## config.mk

```make
export PLATFORM = ihp-sg13g2
export DESIGN_NAME = uart_rx_bit_sampler_flat
export DESIGN_NICKNAME = d
export VERILOG_FILES = /design/src/rtl/uart_rx_pkg.sv /design/src/rtl/uart_rx_bit_sampler_if.sv /design/src/rtl/uart_rx_baud_tick.sv /design/src/rtl/uart_rx_bit_sampler.sv /design/src/flat_wrapper.sv
export SDC_FILE = /design/constraint.sdc
export NUM_CORES = 1
export LEC_CHECK = 0
export CAP_MARGIN = 20
export CORE_UTILIZATION = 60
export DETAILED_ROUTE_END_ITERATION = 7
export DONT_BUFFER_PORTS = 1
export PLACE_DENSITY = 0.82
export SLEW_MARGIN = 10
export SYNTH_ARGS = -nofsm -noshare
export SYNTH_HDL_FRONTEND = slang
export SYNTH_SLANG_ARGS = --single-unit
```

## constraint.sdc

```tcl
create_clock -name clk -period 2.03 [get_ports clk]
set_input_delay 0.609 -clock clk [delete_from_list [all_inputs] [get_ports clk]]
set_output_delay 0.609 -clock clk [all_outputs]
set_load 0.01 [all_outputs]
```

## src/rtl/uart_rx_pkg.sv

```systemverilog
// Shared definitions for the UART receiver front end.
//   - samp_state_e : bit-sampler state encoding (IDLE, START_CHK, BITS)
//   - OVERSAMPLE_DEF : default number of oversample ticks per bit period
//   - maj3() : 2-of-3 majority vote over the three mid-bit samples
package uart_rx_pkg;

  localparam int unsigned OVERSAMPLE_DEF = 16;

  typedef enum logic [1:0] {
    IDLE      = 2'd0,
    START_CHK = 2'd1,
    BITS      = 2'd2
  } samp_state_e;

  function automatic logic maj3(input logic [2:0] v);
    return (v[0] & v[1]) | (v[0] & v[2]) | (v[1] & v[2]);
  endfunction

endpackage

```

## src/rtl/uart_rx_bit_sampler_if.sv

```systemverilog
// Sampler <-> receive state machine link.
//   bit_valid      : one-clk pulse, bit_sample is valid
//   bit_sample     : majority-voted bit value
//   start_detected : one-clk pulse, start bit confirmed
//   false_start    : one-clk pulse, start bit rejected as a glitch
//   frame_active   : from the state machine, high while a frame is in progress
// master = bit sampler, slave = state machine.
interface uart_rx_bit_sampler_if;

  logic bit_valid;
  logic bit_sample;
  logic start_detected;
  logic false_start;
  logic frame_active;

  modport master (
    output bit_valid,
    output bit_sample,
    output start_detected,
    output false_start,
    input  frame_active
  );

  modport slave (
    input  bit_valid,
    input  bit_sample,
    input  start_detected,
    input  false_start,
    output frame_active
  );

endinterface

```

## src/rtl/uart_rx_baud_tick.sv

```systemverilog
// Oversample prescaler: counts 0..baud_div and flags a one-clk tick on the
// terminal count, then reloads to 0.
//   clk, rst_n : clock, asynchronous active-low reset
//   clear      : holds the counter at 0 and suppresses the tick
//   baud_div   : clk cycles per tick minus 1 (0 = tick every clk)
//   tick       : one-clk oversample tick
module uart_rx_baud_tick #(
  parameter int DIV_WIDTH = 16
) (
  input  logic                 clk,
  input  logic                 rst_n,
  input  logic                 clear,
  input  logic [DIV_WIDTH-1:0] baud_div,
  output logic                 tick
);

  logic [DIV_WIDTH-1:0] cnt_q;
  logic [DIV_WIDTH-1:0] cnt_d;
  logic                 hit_s;

  // Terminal-count compare and next count. baud_div is read live, so a new
  // value applies at the very next compare; >= lets a reduced divisor that is
  // already below the running count reload immediately instead of wrapping.
  always_comb begin
    hit_s = (cnt_q >= baud_div);
    tick  = 1'b0;
    cnt_d = cnt_q;
    if (clear) begin
      cnt_d = {DIV_WIDTH{1'b0}};
    end else if (hit_s) begin
      tick  = 1'b1;
      cnt_d = {DIV_WIDTH{1'b0}};
    end else begin
      cnt_d = cnt_q + {{(DIV_WIDTH-1){1'b0}}, 1'b1};
    end
  end

  // Prescaler counter register.
  always_ff @(posedge clk or negedge rst_n) begin
    if (!rst_n) begin
      cnt_q <= {DIV_WIDTH{1'b0}};
    end else begin
      cnt_q <= cnt_d;
    end
  end

endmodule

```

## src/rtl/uart_rx_bit_sampler.sv

```systemverilog
// UART receive front end: rx synchroniser, oversample tick generation,
// start-bit qualification and mid-bit majority voting.
//   clk, rst_n : clock, asynchronous active-low reset
//   rx_in      : asynchronous serial line (idle high)
//   rx_enable  : receiver enable; low forces IDLE and silences all pulses
//   baud_div   : clk cycles per oversample tick minus 1
//   bus        : master side of the link to the receive state machine
//   rx_sync    : synchronised rx line
module uart_rx_bit_sampler
  import uart_rx_pkg::*;
#(
  parameter int OVERSAMPLE  = OVERSAMPLE_DEF,
  parameter int SYNC_STAGES = 2,
  parameter int DIV_WIDTH   = 16
) (
  input  logic                 clk,
  input  logic                 rst_n,
  input  logic                 rx_in,
  input  logic                 rx_enable,
  input  logic [DIV_WIDTH-1:0] baud_div,
  uart_rx_bit_sampler_if.master bus,
  output logic                 rx_sync
);

  localparam int TC_W = $clog2(OVERSAMPLE);
  localparam int M    = OVERSAMPLE / 2;
  localparam logic [TC_W-1:0] TC_ZERO = TC_W'(0);
  localparam logic [TC_W-1:0] TC_ONE  = TC_W'(1);
  localparam logic [TC_W-1:0] TC_LAST = TC_W'(OVERSAMPLE - 1);
  localparam logic [TC_W-1:0] TC_VM1  = TC_W'(M - 1);
  localparam logic [TC_W-1:0] TC_VM   = TC_W'(M);
  localparam logic [TC_W-1:0] TC_VP1  = TC_W'(M + 1);

  logic [SYNC_STAGES-1:0] sync_q;
  logic                   rx_prev_q;
  logic                   rx_sync_s;
  logic                   edge_s;
  logic                   tick_s;
  logic                   clear_s;

  samp_state_e     state_q, state_d;
  logic [TC_W-1:0] tc_q, tc_d;
  logic [2:0]      vote_q, vote_d;
  logic            vote_pend_q, vote_pend_d;
  logic [1:0]      guard_q, guard_d;
  logic            bit_valid_q, bit_valid_d;
  logic            bit_sample_q, bit_sample_d;
  logic            start_det_q, start_det_d;
  logic            false_start_q, false_start_d;

  assign rx_sync_s = sync_q[SYNC_STAGES-1];
  assign edge_s    = rx_prev_q & ~rx_sync_s;
  // Prescaler idles at 0 while hunting, so the first tick after an edge
  // lands exactly T clks later.
  assign clear_s   = ~rx_enable | (state_q == IDLE);

  uart_rx_baud_tick #(
    .DIV_WIDTH (DIV_WIDTH)
  ) u_baud_tick (
    .clk      (clk),
    .rst_n    (rst_n),
    .clear    (clear_s),
    .baud_div (baud_div),
    .tick     (tick_s)
  );

  // rx synchroniser and previous-value flop for falling-edge detection;
  // runs regardless of rx_enable.
  always_ff @(posedge clk or negedge rst_n) begin
    if (!rst_n) begin
      sync_q    <= {SYNC_STAGES{1'b1}};
      rx_prev_q <= 1'b1;
    end else begin
      sync_q    <= {sync_q[SYNC_STAGES-2:0], rx_in};
      rx_prev_q <= rx_sync_s;
    end
  end

  // Next-state, phase counter, vote capture and output pulse decode.
  always_comb begin
    state_d       = state_q;
    tc_d          = tc_q;
    vote_d        = vote_q;
    vote_pend_d   = vote_pend_q;
    guard_d       = guard_q;
    bit_valid_d   = 1'b0;
    bit_sample_d  = bit_sample_q;
    start_det_d   = 1'b0;
    false_start_d = 1'b0;

    // Bit-phase counter and the three mid-bit samples around tc = M.
    // vote_pend marks that the third sample was taken; the decision is
    // registered one clk later.
    if (tick_s && (state_q != IDLE)) begin
      if (tc_q == TC_LAST) begin
        tc_d = TC_ZERO;
      end else begin
        tc_d = tc_q + TC_ONE;
      end
      case (tc_q)
        TC_VM1: vote_d[0] = rx_sync_s;
        TC_VM:  vote_d[1] = rx_sync_s;
        TC_VP1: begin
          vote_d[2]   = rx_sync_s;
          vote_pend_d = 1'b1;
        end
        default: vote_d = vote_q;
      endcase
    end else begin
      tc_d = tc_q;
    end

    case (state_q)
      IDLE: begin
        tc_d        = TC_ZERO;
        vote_d      = 3'b000;
        vote_pend_d = 1'b0;
        guard_d     = 2'd0;
        if (edge_s) begin
          state_d = START_CHK;
        end else begin
          state_d = IDLE;
        end
      end
      START_CHK: begin
        if (vote_pend_q) begin
          vote_pend_d = 1'b0;
          if (maj3(vote_q)) begin
            false_start_d = 1'b1;
            state_d       = IDLE;
          end else begin
            start_det_d = 1'b1;
            // The state machine needs two clks to raise frame_active.
            guard_d     = 2'd2;
            state_d     = BITS;
          end
        end else begin
          state_d = START_CHK;
        end
      end
      BITS: begin
        if ((guard_q == 2'd0) && !bus.frame_active) begin
          // Frame end wins over a vote waiting to be reported.
          state_d     = IDLE;
          tc_d        = TC_ZERO;
          vote_d      = 3'b000;
          vote_pend_d = 1'b0;
        end else begin
          if (guard_q != 2'd0) begin
            guard_d = guard_q - 2'd1;
          end else begin
            guard_d = guard_q;
          end
          if (vote_pend_q) begin
            vote_pend_d  = 1'b0;
            bit_valid_d  = 1'b1;
            bit_sample_d = maj3(vote_q);
          end else begin
            bit_valid_d = 1'b0;
          end
        end
      end
      default: begin
        state_d     = IDLE;
        tc_d        = TC_ZERO;
        vote_d      = 3'b000;
        vote_pend_d = 1'b0;
        guard_d     = 2'd0;
      end
    endcase

    if (!rx_enable) begin
      state_d       = IDLE;
      tc_d          = TC_ZERO;
      vote_d        = 3'b000;
      vote_pend_d   = 1'b0;
      guard_d       = 2'd0;
      bit_valid_d   = 1'b0;
      start_det_d   = 1'b0;
      false_start_d = 1'b0;
    end else begin
      state_d = state_d;
    end
  end

  // Sampler state and registered outputs.
  always_ff @(posedge clk or negedge rst_n) begin
    if (!rst_n) begin
      state_q       <= IDLE;
      tc_q          <= TC_ZERO;
      vote_q        <= 3'b000;
      vote_pend_q   <= 1'b0;
      guard_q       <= 2'd0;
      bit_valid_q   <= 1'b0;
      bit_sample_q  <= 1'b1;
      start_det_q   <= 1'b0;
      false_start_q <= 1'b0;
    end else begin
      state_q       <= state_d;
      tc_q          <= tc_d;
      vote_q        <= vote_d;
      vote_pend_q   <= vote_pend_d;
      guard_q       <= guard_d;
      bit_valid_q   <= bit_valid_d;
      bit_sample_q  <= bit_sample_d;
      start_det_q   <= start_det_d;
      false_start_q <= false_start_d;
    end
  end

  assign bus.bit_valid      = bit_valid_q;
  assign bus.bit_sample     = bit_sample_q;
  assign bus.start_detected = start_det_q;
  assign bus.false_start    = false_start_q;
  assign rx_sync            = rx_sync_s;

endmodule
```

## src/flat_wrapper.sv

```systemverilog
// flat-port wrapper written by rule: the top's interface ports become plain ports
module uart_rx_bit_sampler_flat import uart_rx_pkg::*;
#(
  parameter int OVERSAMPLE  = OVERSAMPLE_DEF,
  parameter int SYNC_STAGES = 2,
  parameter int DIV_WIDTH   = 16
)
  (clk, rst_n, rx_in, rx_enable, baud_div, rx_sync, bus_bit_valid, bus_bit_sample, bus_start_detected, bus_false_start, bus_frame_active);
  uart_rx_bit_sampler_if bus_i ();
  input  logic clk;
  input  logic rst_n;
  input  logic rx_in;
  input  logic rx_enable;
  input  logic [DIV_WIDTH-1:0] baud_div;
  output logic rx_sync;
  output wire logic [$bits(bus_i.bit_valid)-1:0] bus_bit_valid;
  output wire logic [$bits(bus_i.bit_sample)-1:0] bus_bit_sample;
  output wire logic [$bits(bus_i.start_detected)-1:0] bus_start_detected;
  output wire logic [$bits(bus_i.false_start)-1:0] bus_false_start;
  input wire logic [$bits(bus_i.frame_active)-1:0] bus_frame_active;
  assign bus_bit_valid = bus_i.bit_valid;
  assign bus_bit_sample = bus_i.bit_sample;
  assign bus_start_detected = bus_i.start_detected;
  assign bus_false_start = bus_i.false_start;
  assign bus_i.frame_active = bus_frame_active;
  uart_rx_bit_sampler #(.OVERSAMPLE(OVERSAMPLE), .SYNC_STAGES(SYNC_STAGES), .DIV_WIDTH(DIV_WIDTH)) u_core (.clk(clk), .rst_n(rst_n), .rx_in(rx_in), .rx_enable(rx_enable), .baud_div(baud_div), .bus(bus_i), .rx_sync(rx_sync));
endmodule
```

==> results of run 1 <==
## power by group
group          switching (mW)  internal, mW
sequential            0.00277         0.932
combinational          0.0135        0.0110
clock                   0.158         0.170
total                   0.174          1.11
## area by class of cell
cell class | count | area, sq um | area share [%]
sequential | 35 | 1710 | 48.6
multi-input combinational | 151 | 1530 | 43.4
timing repair buffer | 2 | 14.5 | 0.412
clock buffer | 9 | 131 | 3.71
clock inverter | 5 | 27.2 | 0.772
inverter | 20 | 109 | 3.09
## worst max-delay path: stages, from the launching register on
cell and delay, ps:
dfrbpq_1 240, and4_2 230, and4_2 230, nand4_1 220, nor2_2 150, nand4_1 160, xnor2_1 140, nor2_2 50
## state kept, by name, summed over array words and instances, names as in the netlist
name	flops
u_core.bus.bit_sample	1
u_core.vote_pend_q	1
u_core.vote_q	3
u_core.rx_prev_q	1
u_core.bus.false_start	1
u_core.u_baud_tick.cnt_q	16
u_core.guard_q	2
u_core.bus.start_detected	1
u_core.sync_q	2
u_core.bus.bit_valid	1
u_core.state_q	2
u_core.tc_q	4
## metrics by stage
step	util [%]	area, sq um	total power, mW	worst slack (ps)
final	66.0	3530	1.29	486
after global routing	66.0	3530	1.33	384
after CTS	66.0	3530	1.29	483
after detailed placement	63.0	3370	0.970	272
after global placement	63.0	3370	0.968	293
after floorplan	-	3360	0.965	389
## cell usage after synthesis
| master | number |
|---|---|
| nor2_2 | 2 |
| a22oi_1 | 3 |
| inv_1 | 20 |
| nor3_1 | 3 |
| nor2b_1 | 10 |
| xor2_1 | 6 |
| and4_2 | 2 |
| or2_1 | 2 |
| dfrbpq_1 | 35 |
| a21oi_1 | 9 |
| nand2_1 | 16 |
| nand4_1 | 3 |
| xnor2_1 | 12 |
| a21o_1 | 3 |
| a221oi_1 | 4 |
| nand2b_1 | 8 |
| nor4_2 | 1 |
| o21ai_1 | 17 |
| buf_2 | 1 |
| a21oi_2 | 1 |
| or3_1 | 2 |
| and2_1 | 4 |
| nor2_1 | 25 |
| nand3_1 | 9 |
| mux2_1 | 3 |
| and3_1 | 2 |
| nand3b_1 | 4 |
## routing by layer
metal	up-vias	wire length [um]	track usage, %
Metal1	747	-	-
Metal2	640	2860	17.0
Metal3	53	2200	9.26
Metal4	0	167	0.160
Metal5	-	0	0
## how the worst max path moves through the flow
stage	end
2_1_floorplan	u_core.u_baud_tick.cnt_q[14]
3_3_place_gp	u_core.vote_q[2]
3_5_place_dp	u_core.vote_q[2]
4_1_cts	u_core.u_baud_tick.cnt_q[15]
5_1_grt	u_core.u_baud_tick.cnt_q[15]
6_report	u_core.u_baud_tick.cnt_q[15]
## kinds of logic after synthesis
group	Yosys count	synth area share [%]
buffers and inverters	21	3.51
AND/OR/NAND/NOR	93	24.8
multiplexers	3	1.62
AO/OA/AOI/OAI	37	11.3
XOR/XNOR	18	7.77
flip-flops	35	51.0
==> impl_metrics.json, run 1 <==
{
  "placedCellCount": 208,
  "drtPass1Iterations": 4,
  "power.ir.vdd_worst_mv": 3.21,
  "outcome": "finished, final reports clean",
  "hp-class": "flop to flop",
  "total_leakage_power_nw": 129,
  "layout.cells.most_common": "dfrbpq_1",
  "core-area_sq_um": 5340,
  "cts.htree.levels": 3,
  "whs_ps": 194,
  "first_pass_grt_wire_length_um": 8290,
  "path_class": "flop to flop",
  "maxCapViolations": 0,
  "critical_path.max_fanout": 6,
  "layout_common_cells": "dfrbpq_1 (35), inv_1 (25), nor2_1 (25), o21ai_1 (17), nand2_1 (16)",
  "cts_buffer_depth": 2,
  "ys_seq_area_share_pct": 51.0,
  "period_needed_ps": 1540,
  "min_to": "u_core.sync_q[1]",
  "detailed_place_hpwl_um": 4030,
  "antenna_cells": 0,
  "wl_um": 5230,
  "hold_buffers": 0,
  "largest_net_degree_at_the_start_of_global_routing": 36,
  "crit-reg2reg-capture": "u_core.u_baud_tick.cnt_q[15]",
  "drv_slew": 0,
  "synthesis.area_per_instance_sq_um": 16.2,
  "cp-end-kind": "flop",
  "gr-total-overflow": 0,
  "vias_in_the_first_global_route": 1412,
  "maxClockFrequency_ghz": 0.648,
  "fanout_violations": 0,
  "flop_to_flop_setup_slack_ps": 490,
  "tightestPinTransition_ps": 212,
  "reg2reg_from": "u_core.u_baud_tick.cnt_q[0]",
  "post-cts-setup-buffer-count": 0,
  "finish.net_count": 240,
  "drive_above_1_share_pct": 6.76,
  "dieArea_sq_um": 12100,
  "setup_viol": 0,
  "clk-insertion-delay-late_ps": 220,
  "wl_per_cell_um": 23.5,
  "startpoint_type": "flop",
  "io_pins": 26,
  "clock-root-buffer": "buf_4",
  "grt_setup_unrepaired": "no",
  "fin_tns_setup_ps": 0,
  "n_fill_cell": 262,
  "synthDistinctLibCells": 27,
  "cts_tree": "built",
  "die_w_um": 110,
  "placement_rows": 19,
  "number_of_flip_flops_and_latches_in_the_synthesized_netlist": 35,
  "syn_area_sq_um": 3360,
  "ys_warn_count": 1,
  "instances_no_fill": 222,
  "synth_fp_nets": 228,
  "worstPathArrival_ps": 1640,
  "ctsResizeCount": 0,
  "cts.reportedPaths.clkPinSlew_ps": 40,
  "netlist.area_leader.share_pct": 51.0,
  "drt_iter0_drc": 97,
  "start_util_pct": 62.9,
  "holdCritStartpoint": "u_core.sync_q[0]",
  "antenna_found_initial": 0,
  "pwr_density_cell_nw_per_um2": 365,
  "die_y_um": 110,
  "detail_route.vias_per_cell": 6.49,
  "global_route.usage.total_pct": 6.34,
  "hold_path_depth": 0,
  "timing.final.crit_share_pct": 76.0,
  "floorplan.tapcells": 0,
  "clock-sinks": 35,
  "timing.reg2reg.worst_path_depth": 7,
  "syn-instance-count": 207,
  "buffer_ports.inserted": 0,
  "syn2layout_area_growth_pct": 4.86,
  "timing.slew.headroom_pct": 91.6,
  "gp_congestion": 0.483,
  "cp.required_ps": 2130,
  "netlist.top_cell.by_area": "dfrbpq_1",
  "fin_worst_skew_ps": 4.69,
  "remaining_drc_errors": 0,
  "critPathLaunch": "u_core.u_baud_tick.cnt_q[0]",
  "vias": 1440,
  "cts_inserted_buffers": 9,
  "synthTopCellsByArea": "dfrbpq_1 (51%), nor2_1 (5.4%), xnor2_1 (5.2%)",
  "final_hold_viol_count": 0,
  "ant_nets": 0
}
Power figures use the tool's default switching activity.
==> inputs of run 2 (changes only) <==
==> constraint.sdc (replaced) <==
create_clock -name clk -period 1.5 [get_ports clk]
set_input_delay 0.45 -clock clk [delete_from_list [all_inputs] [get_ports clk]]
set_output_delay 0.45 -clock clk [all_outputs]
set_load 0.01 [all_outputs]
==> run 2 against run 1 <==
Net effect: die area stayed put; flip-flop and latch count stayed put; non-clock buffer count is 12 higher; clock skew is 3.1 ps higher; sequential share of layout area is 1.5 points lower; via count is 0.76% higher; routed wire length is 2.3% higher; maximum frequency is 10% higher; count of clock-buffer cells in the layout stayed put; cell area is 3.2% higher; final cell count is 5.4% higher; first-iteration DRC count is 51% higher.
==> impl_metrics.json, run 2 (synthesis results as in run 1) <==
{
  "outcome": "finished, final reports clean",
  "n_fill_cell": 249,
  "maxClockFrequency_ghz": 0.716,
  "setup_viol": 0,
  "biggestRegsByFlops": "u_core.u_baud_tick.cnt_q: 16 flops, u_core.tc_q: 4 flops, u_core.vote_q: 3 flops",
  "fanout_violations": 0,
  "detailedPlace.worstSlack_ps": -57.7,
  "post_detailed_placement_cell_area_sq_um": 3420,
  "dieArea_sq_um": 12100,
  "floorplan.tapcells": 0,
  "cts_buffer_depth": 2,
  "syn2layout_area_growth_pct": 8.26,
  "antenna_cells": 0,
  "layout.cells.most_common": "dfrbpq_1",
  "number_of_flip_flops_under_the_largest_register_name": 16,
  "power.ir.vdd_worst_mv": 3.49,
  "drv_slew": 0,
  "worstPathArrival_ps": 1500,
  "finish.net_count": 252,
  "hp-class": "flop to flop",
  "critPathLaunch": "u_core.u_baud_tick.cnt_q[3]",
  "final_util_pct": 68.1,
  "startpoint_type": "flop",
  "drtPass1Iterations": 4,
  "clock-sinks": 35,
  "holdCritStartpoint": "u_core.sync_q[0]",
  "timing.slew.headroom_pct": 88.8,
  "max_flop_register": "u_core.u_baud_tick.cnt_q",
  "critical_path.max_fanout": 4,
  "grt_setup_unrepaired": "no",
  "io_pins": 26,
  "placement_rows": 19,
  "buffer_ports.inserted": 0,
  "cts.htree.levels": 3,
  "ant_nets": 0,
  "clock-root-buffer": "buf_4",
  "maxCapViolations": 0,
  "pwr_density_cell_nw_per_um2": 482,
  "critPathTopFamily": "simple AND/OR/NAND/NOR gates",
  "final_hold_viol_count": 0,
  "die_w_um": 110,
  "total_leakage_power_nw": 125,
  "cts_inserted_buffers": 9,
  "vias_in_the_first_global_route": 1449,
  "drt_iter0_drc": 146,
  "gp_congestion": 0.484,
  "largest_net_degree_at_the_start_of_global_routing": 36,
  "die_y_um": 110,
  "vias": 1451,
  "drive_above_1_share_pct": 8.97,
  "cp.required_ps": 1610,
  "critical-path-max-stage-delay_ps": 220,
  "antenna_found_initial": 0,
  "wl_per_cell_um": 22.9,
  "first_pass_grt_wire_length_um": 8760,
  "detail_route.vias_per_cell": 6.20,
  "cts.reportedPaths.clkPinSlew_ps": 40,
  "critPathMostFrequentCell": "buf_1",
  "path_class": "flop to flop",
  "critPathSlowestCell": "and4_2",
  "period_needed_ps": 1400,
  "clk-insertion-delay-late_ps": 220,
  "remaining_drc_errors": 0,
  "layout_common_cells": "dfrbpq_1 (34), inv_1 (25), nor2_1 (25), o21ai_1 (17), nand2_1 (15)",
  "gr-total-overflow": 0,
  "cp-end-kind": "flop",
  "reg2reg_from": "u_core.u_baud_tick.cnt_q[3]",
  "worst-path-buf-inv": 3,
  "start_util_pct": 62.9,
  "tightestPinTransition_ps": 280,
  "path_cells": "and4_2 -> and4_2 -> nand4_1 -> buf_1 -> buf_1 -> buf_1 -> nor2_1 -> xnor2_1 -> nor2_1",
  "core-area_sq_um": 5340,
  "timing.final.crit_share_pct": 93.2,
  "fin_worst_skew_ps": 7.83,
  "global_route.usage.total_pct": 6.65,
  "wl_um": 5350,
  "cts_tree": "built",
  "setup_ws_ps": 103,
  "detailed_place_hpwl_um": 4000,
  "final_area_sq_um": 3640
}
==> run 2: cell count changes in the layout (fill, tap and decap cells not counted) <==
cell | previous run | this run
dfrbpq_1 | 35 | 34
buf_8 | 0 | 1
buf_2 | 0 | 3
nand2_2 | 0 | 1
nand2_1 | 16 | 15
dfrbpq_2 | 0 | 1
buf_1 | 2 | 10
==> run 2: repair_timing <==
action / in CTS / in global routing
resized for setup: 0 / 6
hold buffers: 0 / 0
setup buffers: 0 / 5
endpoints found under the hold margin: 0 / 0
endpoints found under the setup margin: 0 / 15
==> run 2: through the flow <==
step / cells / power (mW) / TNS [ps] / hold WS (ps)
6_report: 234 / 1.75 / 0 / 195
3_5_place_dp: 215 / 1.31 / -437 / 186
2_1_floorplan: 207 / 1.31 / 0 / 184
4_1_cts: 229 / 1.76 / 0 / 197
3_3_place_gp: 215 / 1.31 / 0 / 185
5_1_grt: 234 / 1.81 / 0 / 204
==> run 2: final cells by class <==
cell class	count	area (sq um)	area share [%]
sequential	35	1720	47.2
multi-input combinational	151	1530	42.1
clock buffer	9	131	3.59
timing repair buffer	14	123	3.39
inverter	20	109	2.99
clock inverter	5	27.2	0.748
==> run 2: where the power goes <==
| part | internal, mW | switching (mW) |
|---|---|---|
| combinational | 0.0167 | 0.0203 |
| sequential | 1.26 | 0.00295 |
| clock | 0.230 | 0.223 |
| total | 1.51 | 0.246 |
==> run 2: worst register-to-register path: stages (launching register included) <==
cell      delay (ps)
dfrbpq_1         210
and4_2           210
and4_2           220
nand4_1          180
buf_1            110
buf_1             60
buf_1             80
nor2_1            80
xnor2_1          100
nor2_1            40
==> run 2: per-layer routing <==
layer	up-vias	global-route usage (%)	routed length (um)
Metal4	0	0	91
Metal3	20	9.08	2160
Metal2	660	18.9	3100
Metal5	-	0	0
Metal1	771	-	-
==> run 2: final timing paths <==
kind	to	cells past startpoint	slack [ps]
worst max-delay path	u_core.u_baud_tick.cnt_q[11]	9	100
worst min-delay path	u_core.sync_q[1]	0	200
worst max register to register	u_core.u_baud_tick.cnt_q[11]	9	100
worst min register to register	u_core.sync_q[1]	0	200
max in group asynchronous	u_core.bus.start_detected	0	1140
min in group asynchronous	u_core.vote_q[0]	0	320
==> inputs of run 3 (changes only) <==
--- a/config.mk
+++ b/config.mk
@@ -6,10 +6,11 @@
 export NUM_CORES = 1
 export LEC_CHECK = 0
 export CAP_MARGIN = 20
+export CORE_MARGIN = 35
 export CORE_UTILIZATION = 60
 export DETAILED_ROUTE_END_ITERATION = 7
 export DONT_BUFFER_PORTS = 1
-export PLACE_DENSITY = 0.82
+export PLACE_DENSITY_LB_ADDON = 0.1
 export SLEW_MARGIN = 10
 export SYNTH_ARGS = -nofsm -noshare
 export SYNTH_HDL_FRONTEND = slang
==> constraint.sdc (replaced) <==
create_clock -name clk -period 1.3 [get_ports clk]
set_input_delay 0.39 -clock clk [delete_from_list [all_inputs] [get_ports clk]]
set_output_delay 0.39 -clock clk [all_outputs]
set_load 0.01 [all_outputs]
==> run 3 against run 2 <==
Net effect: the flow now finishes with violations (negative setup slack); sequential power rose by 16%; cell area up 4.0%; routed wire length up 8.6%; sequential share of layout area decreased by 1.7 points; critical path depth decreased by 2; first-iteration DRC count is 54% lower; clock skew is 2.2 ps higher; total power grew 17%; hold slack gained 2.9 ps; largest cell class unchanged.
==> impl_metrics.json, run 3 (synthesis results as in run 1) <==
{
  "critical_path.max_fanout": 4,
  "cts.reportedPaths.clkPinSlew_ps": 40,
  "maxCapViolations": 0,
  "startpoint_type": "flop",
  "cts_tree": "built",
  "hp-class": "flop to flop",
  "cts_buffer_depth": 2,
  "ant_nets": 0,
  "final_hold_viol_count": 0,
  "cts.htree.levels": 3,
  "hold_buffers": 0,
  "drtPass1Iterations": 4,
  "global_route.usage.total_pct": 3.78,
  "total_leakage_power_nw": 116,
  "drt_iter0_drc": 67,
  "wl_per_cell_um": 23.6,
  "io_pins": 26,
  "maxClockFrequency_ghz": 0.759,
  "fin_tns_setup_ps": -49.9,
  "drv_slew": 0,
  "clock-sinks": 35,
  "buffer_ports.inserted": 0,
  "antenna_cells": 0,
  "start_util_pct": 62.9,
  "busiest_layer": "Metal2",
  "remaining_drc_errors": 0,
  "fanout_violations": 0,
  "layout.cells.most_common": "dfrbpq_1",
  "n_fill_cell": 246,
  "die_y_um": 145,
  "period_needed_ps": 1320,
  "floorplan.tapcells": 0,
  "fin_worst_skew_ps": 10.0,
  "cp-end-kind": "flop",
  "timing.final.crit_share_pct": 101,
  "worstPathArrival_ps": 1420,
  "drive_above_1_share_pct": 14.6,
  "core-area_sq_um": 5340,
  "groute.layer.metal3.usage_pct": 6.18,
  "dieArea_sq_um": 21000,
  "die_w_um": 145,
  "grt.metal2_usage_pct": 9.13,
  "finish.net_count": 262,
  "max_flop_register": "u_core.u_baud_tick.cnt_q",
  "use_metal4_pct": 0.104,
  "gp_congestion": 0.510,
  "totalPowerFinal_mw": 2.05,
  "number_of_flip_flops_under_the_largest_register_name": 16,
  "path_class": "flop to flop",
  "detail_route.vias_per_cell": 5.95,
  "setup_ws_ps": -18.0,
  "whs_ps": 198,
  "first_pass_grt_wire_length_um": 9060,
  "outcome": "complete, but fails checks",
  "pwr_density_cell_nw_per_um2": 541,
  "final_area_sq_um": 3790,
  "violations": "negative setup slack",
  "post_detailed_placement_cell_area_sq_um": 3550,
  "cts_inserted_buffers": 9,
  "setup_viol": 5,
  "clock-root-buffer": "buf_4",
  "vias": 1464,
  "cp.required_ps": 1400,
  "power.ir.vdd_worst_mv": 6.81,
  "placement_rows": 19,
  "biggestRegsByFlops": "u_core.u_baud_tick.cnt_q: 16 flops, u_core.tc_q: 4 flops, u_core.vote_q: 3 flops",
  "gr-total-overflow": 0,
  "tightestPinTransition_ps": 215,
  "vias_in_the_first_global_route": 1514,
  "final_util_pct": 70.9,
  "largest_net_degree_at_the_start_of_global_routing": 36,
  "grt_setup_unrepaired": "yes",
  "timing.slew.headroom_pct": 91.4,
  "layout_common_cells": "dfrbpq_1 (31), inv_1 (25), buf_1 (21), nor2_1 (17), o21ai_1 (17)",
  "antenna_found_initial": 0,
  "wl_um": 5810,
  "syn2layout_area_growth_pct": 12.6,
  "clk-insertion-delay-late_ps": 220,
  "detailed_place_hpwl_um": 4440
}
## run 3: cell count changes in the layout (fill, tap and decap cells not counted), moves of 3 or more
cell,delta
buf_1,+11
dfrbpq_1,-3
dfrbpq_2,+3
nor2_1,-8
nor2_2,+8
## run 3: cell type report
type / count / area [sq um] / area share [%]
Multi-Input combinational cell: 151 / 1570 / 41.6
Clock inverter: 5 / 27.2 / 0.719
Inverter: 20 / 109 / 2.87
Clock buffer: 11 / 145 / 3.83
Sequential cell: 35 / 1720 / 45.5
Timing Repair Buffer: 24 / 209 / 5.51
## run 3: metal layers
layer / vias up / wire length [um] / part of all wire, %
Metal4: 0 / 97 / 1.7
Metal3: 20 / 2480 / 43
Metal5: - / 0 / 0
Metal1: 798 / - / -
Metal2: 646 / 3240 / 56
## run 3: power breakdown
part,internal [mW],switching (mW),total [mW]
Sequential,1.46,0.00359,1.46
Clock,0.282,0.261,0.543
Combinational,0.0218,0.0248,0.0466
Total,1.76,0.289,2.05
## run 3: final timing paths
path	end	depth (start not counted)	start	slack (ps)
max in group asynchronous	u_core.u_baud_tick.cnt_q[3]	0	rst_n	1000
min	u_core.sync_q[1]	0	u_core.sync_q[0]	200
min in group asynchronous	u_core.state_q[0]	0	rst_n	270
min reg2reg	u_core.sync_q[1]	0	u_core.sync_q[0]	200
max reg2reg	u_core.vote_q[2]	7	u_core.u_baud_tick.cnt_q[11]	-20
max	u_core.vote_q[2]	7	u_core.u_baud_tick.cnt_q[11]	-20
## run 3: worst max-delay path: stages, from the launching register on
cell and delay [ps]:
dfrbpq_2 200, or2_1 110, a221oi_1 180, a221oi_1 130
o21ai_1 170, a21o_1 140, nand3_1 120, mux2_1 160
## run 3: repair_timing
action	CTS	global route
setup endpoints to repair	8	23
pin swaps	9	14
endpoints found under the hold margin	0	0
setup buffers	3	2
resized for setup	1	4
## run 3: metrics by stage
step	setup WS, ps	cells
6_report	-18.0	246
5_1_grt	-128	246
4_1_cts	-23.0	244
3_5_place_dp	-195	225
3_3_place_gp	-160	225
2_1_floorplan	-95.3	207
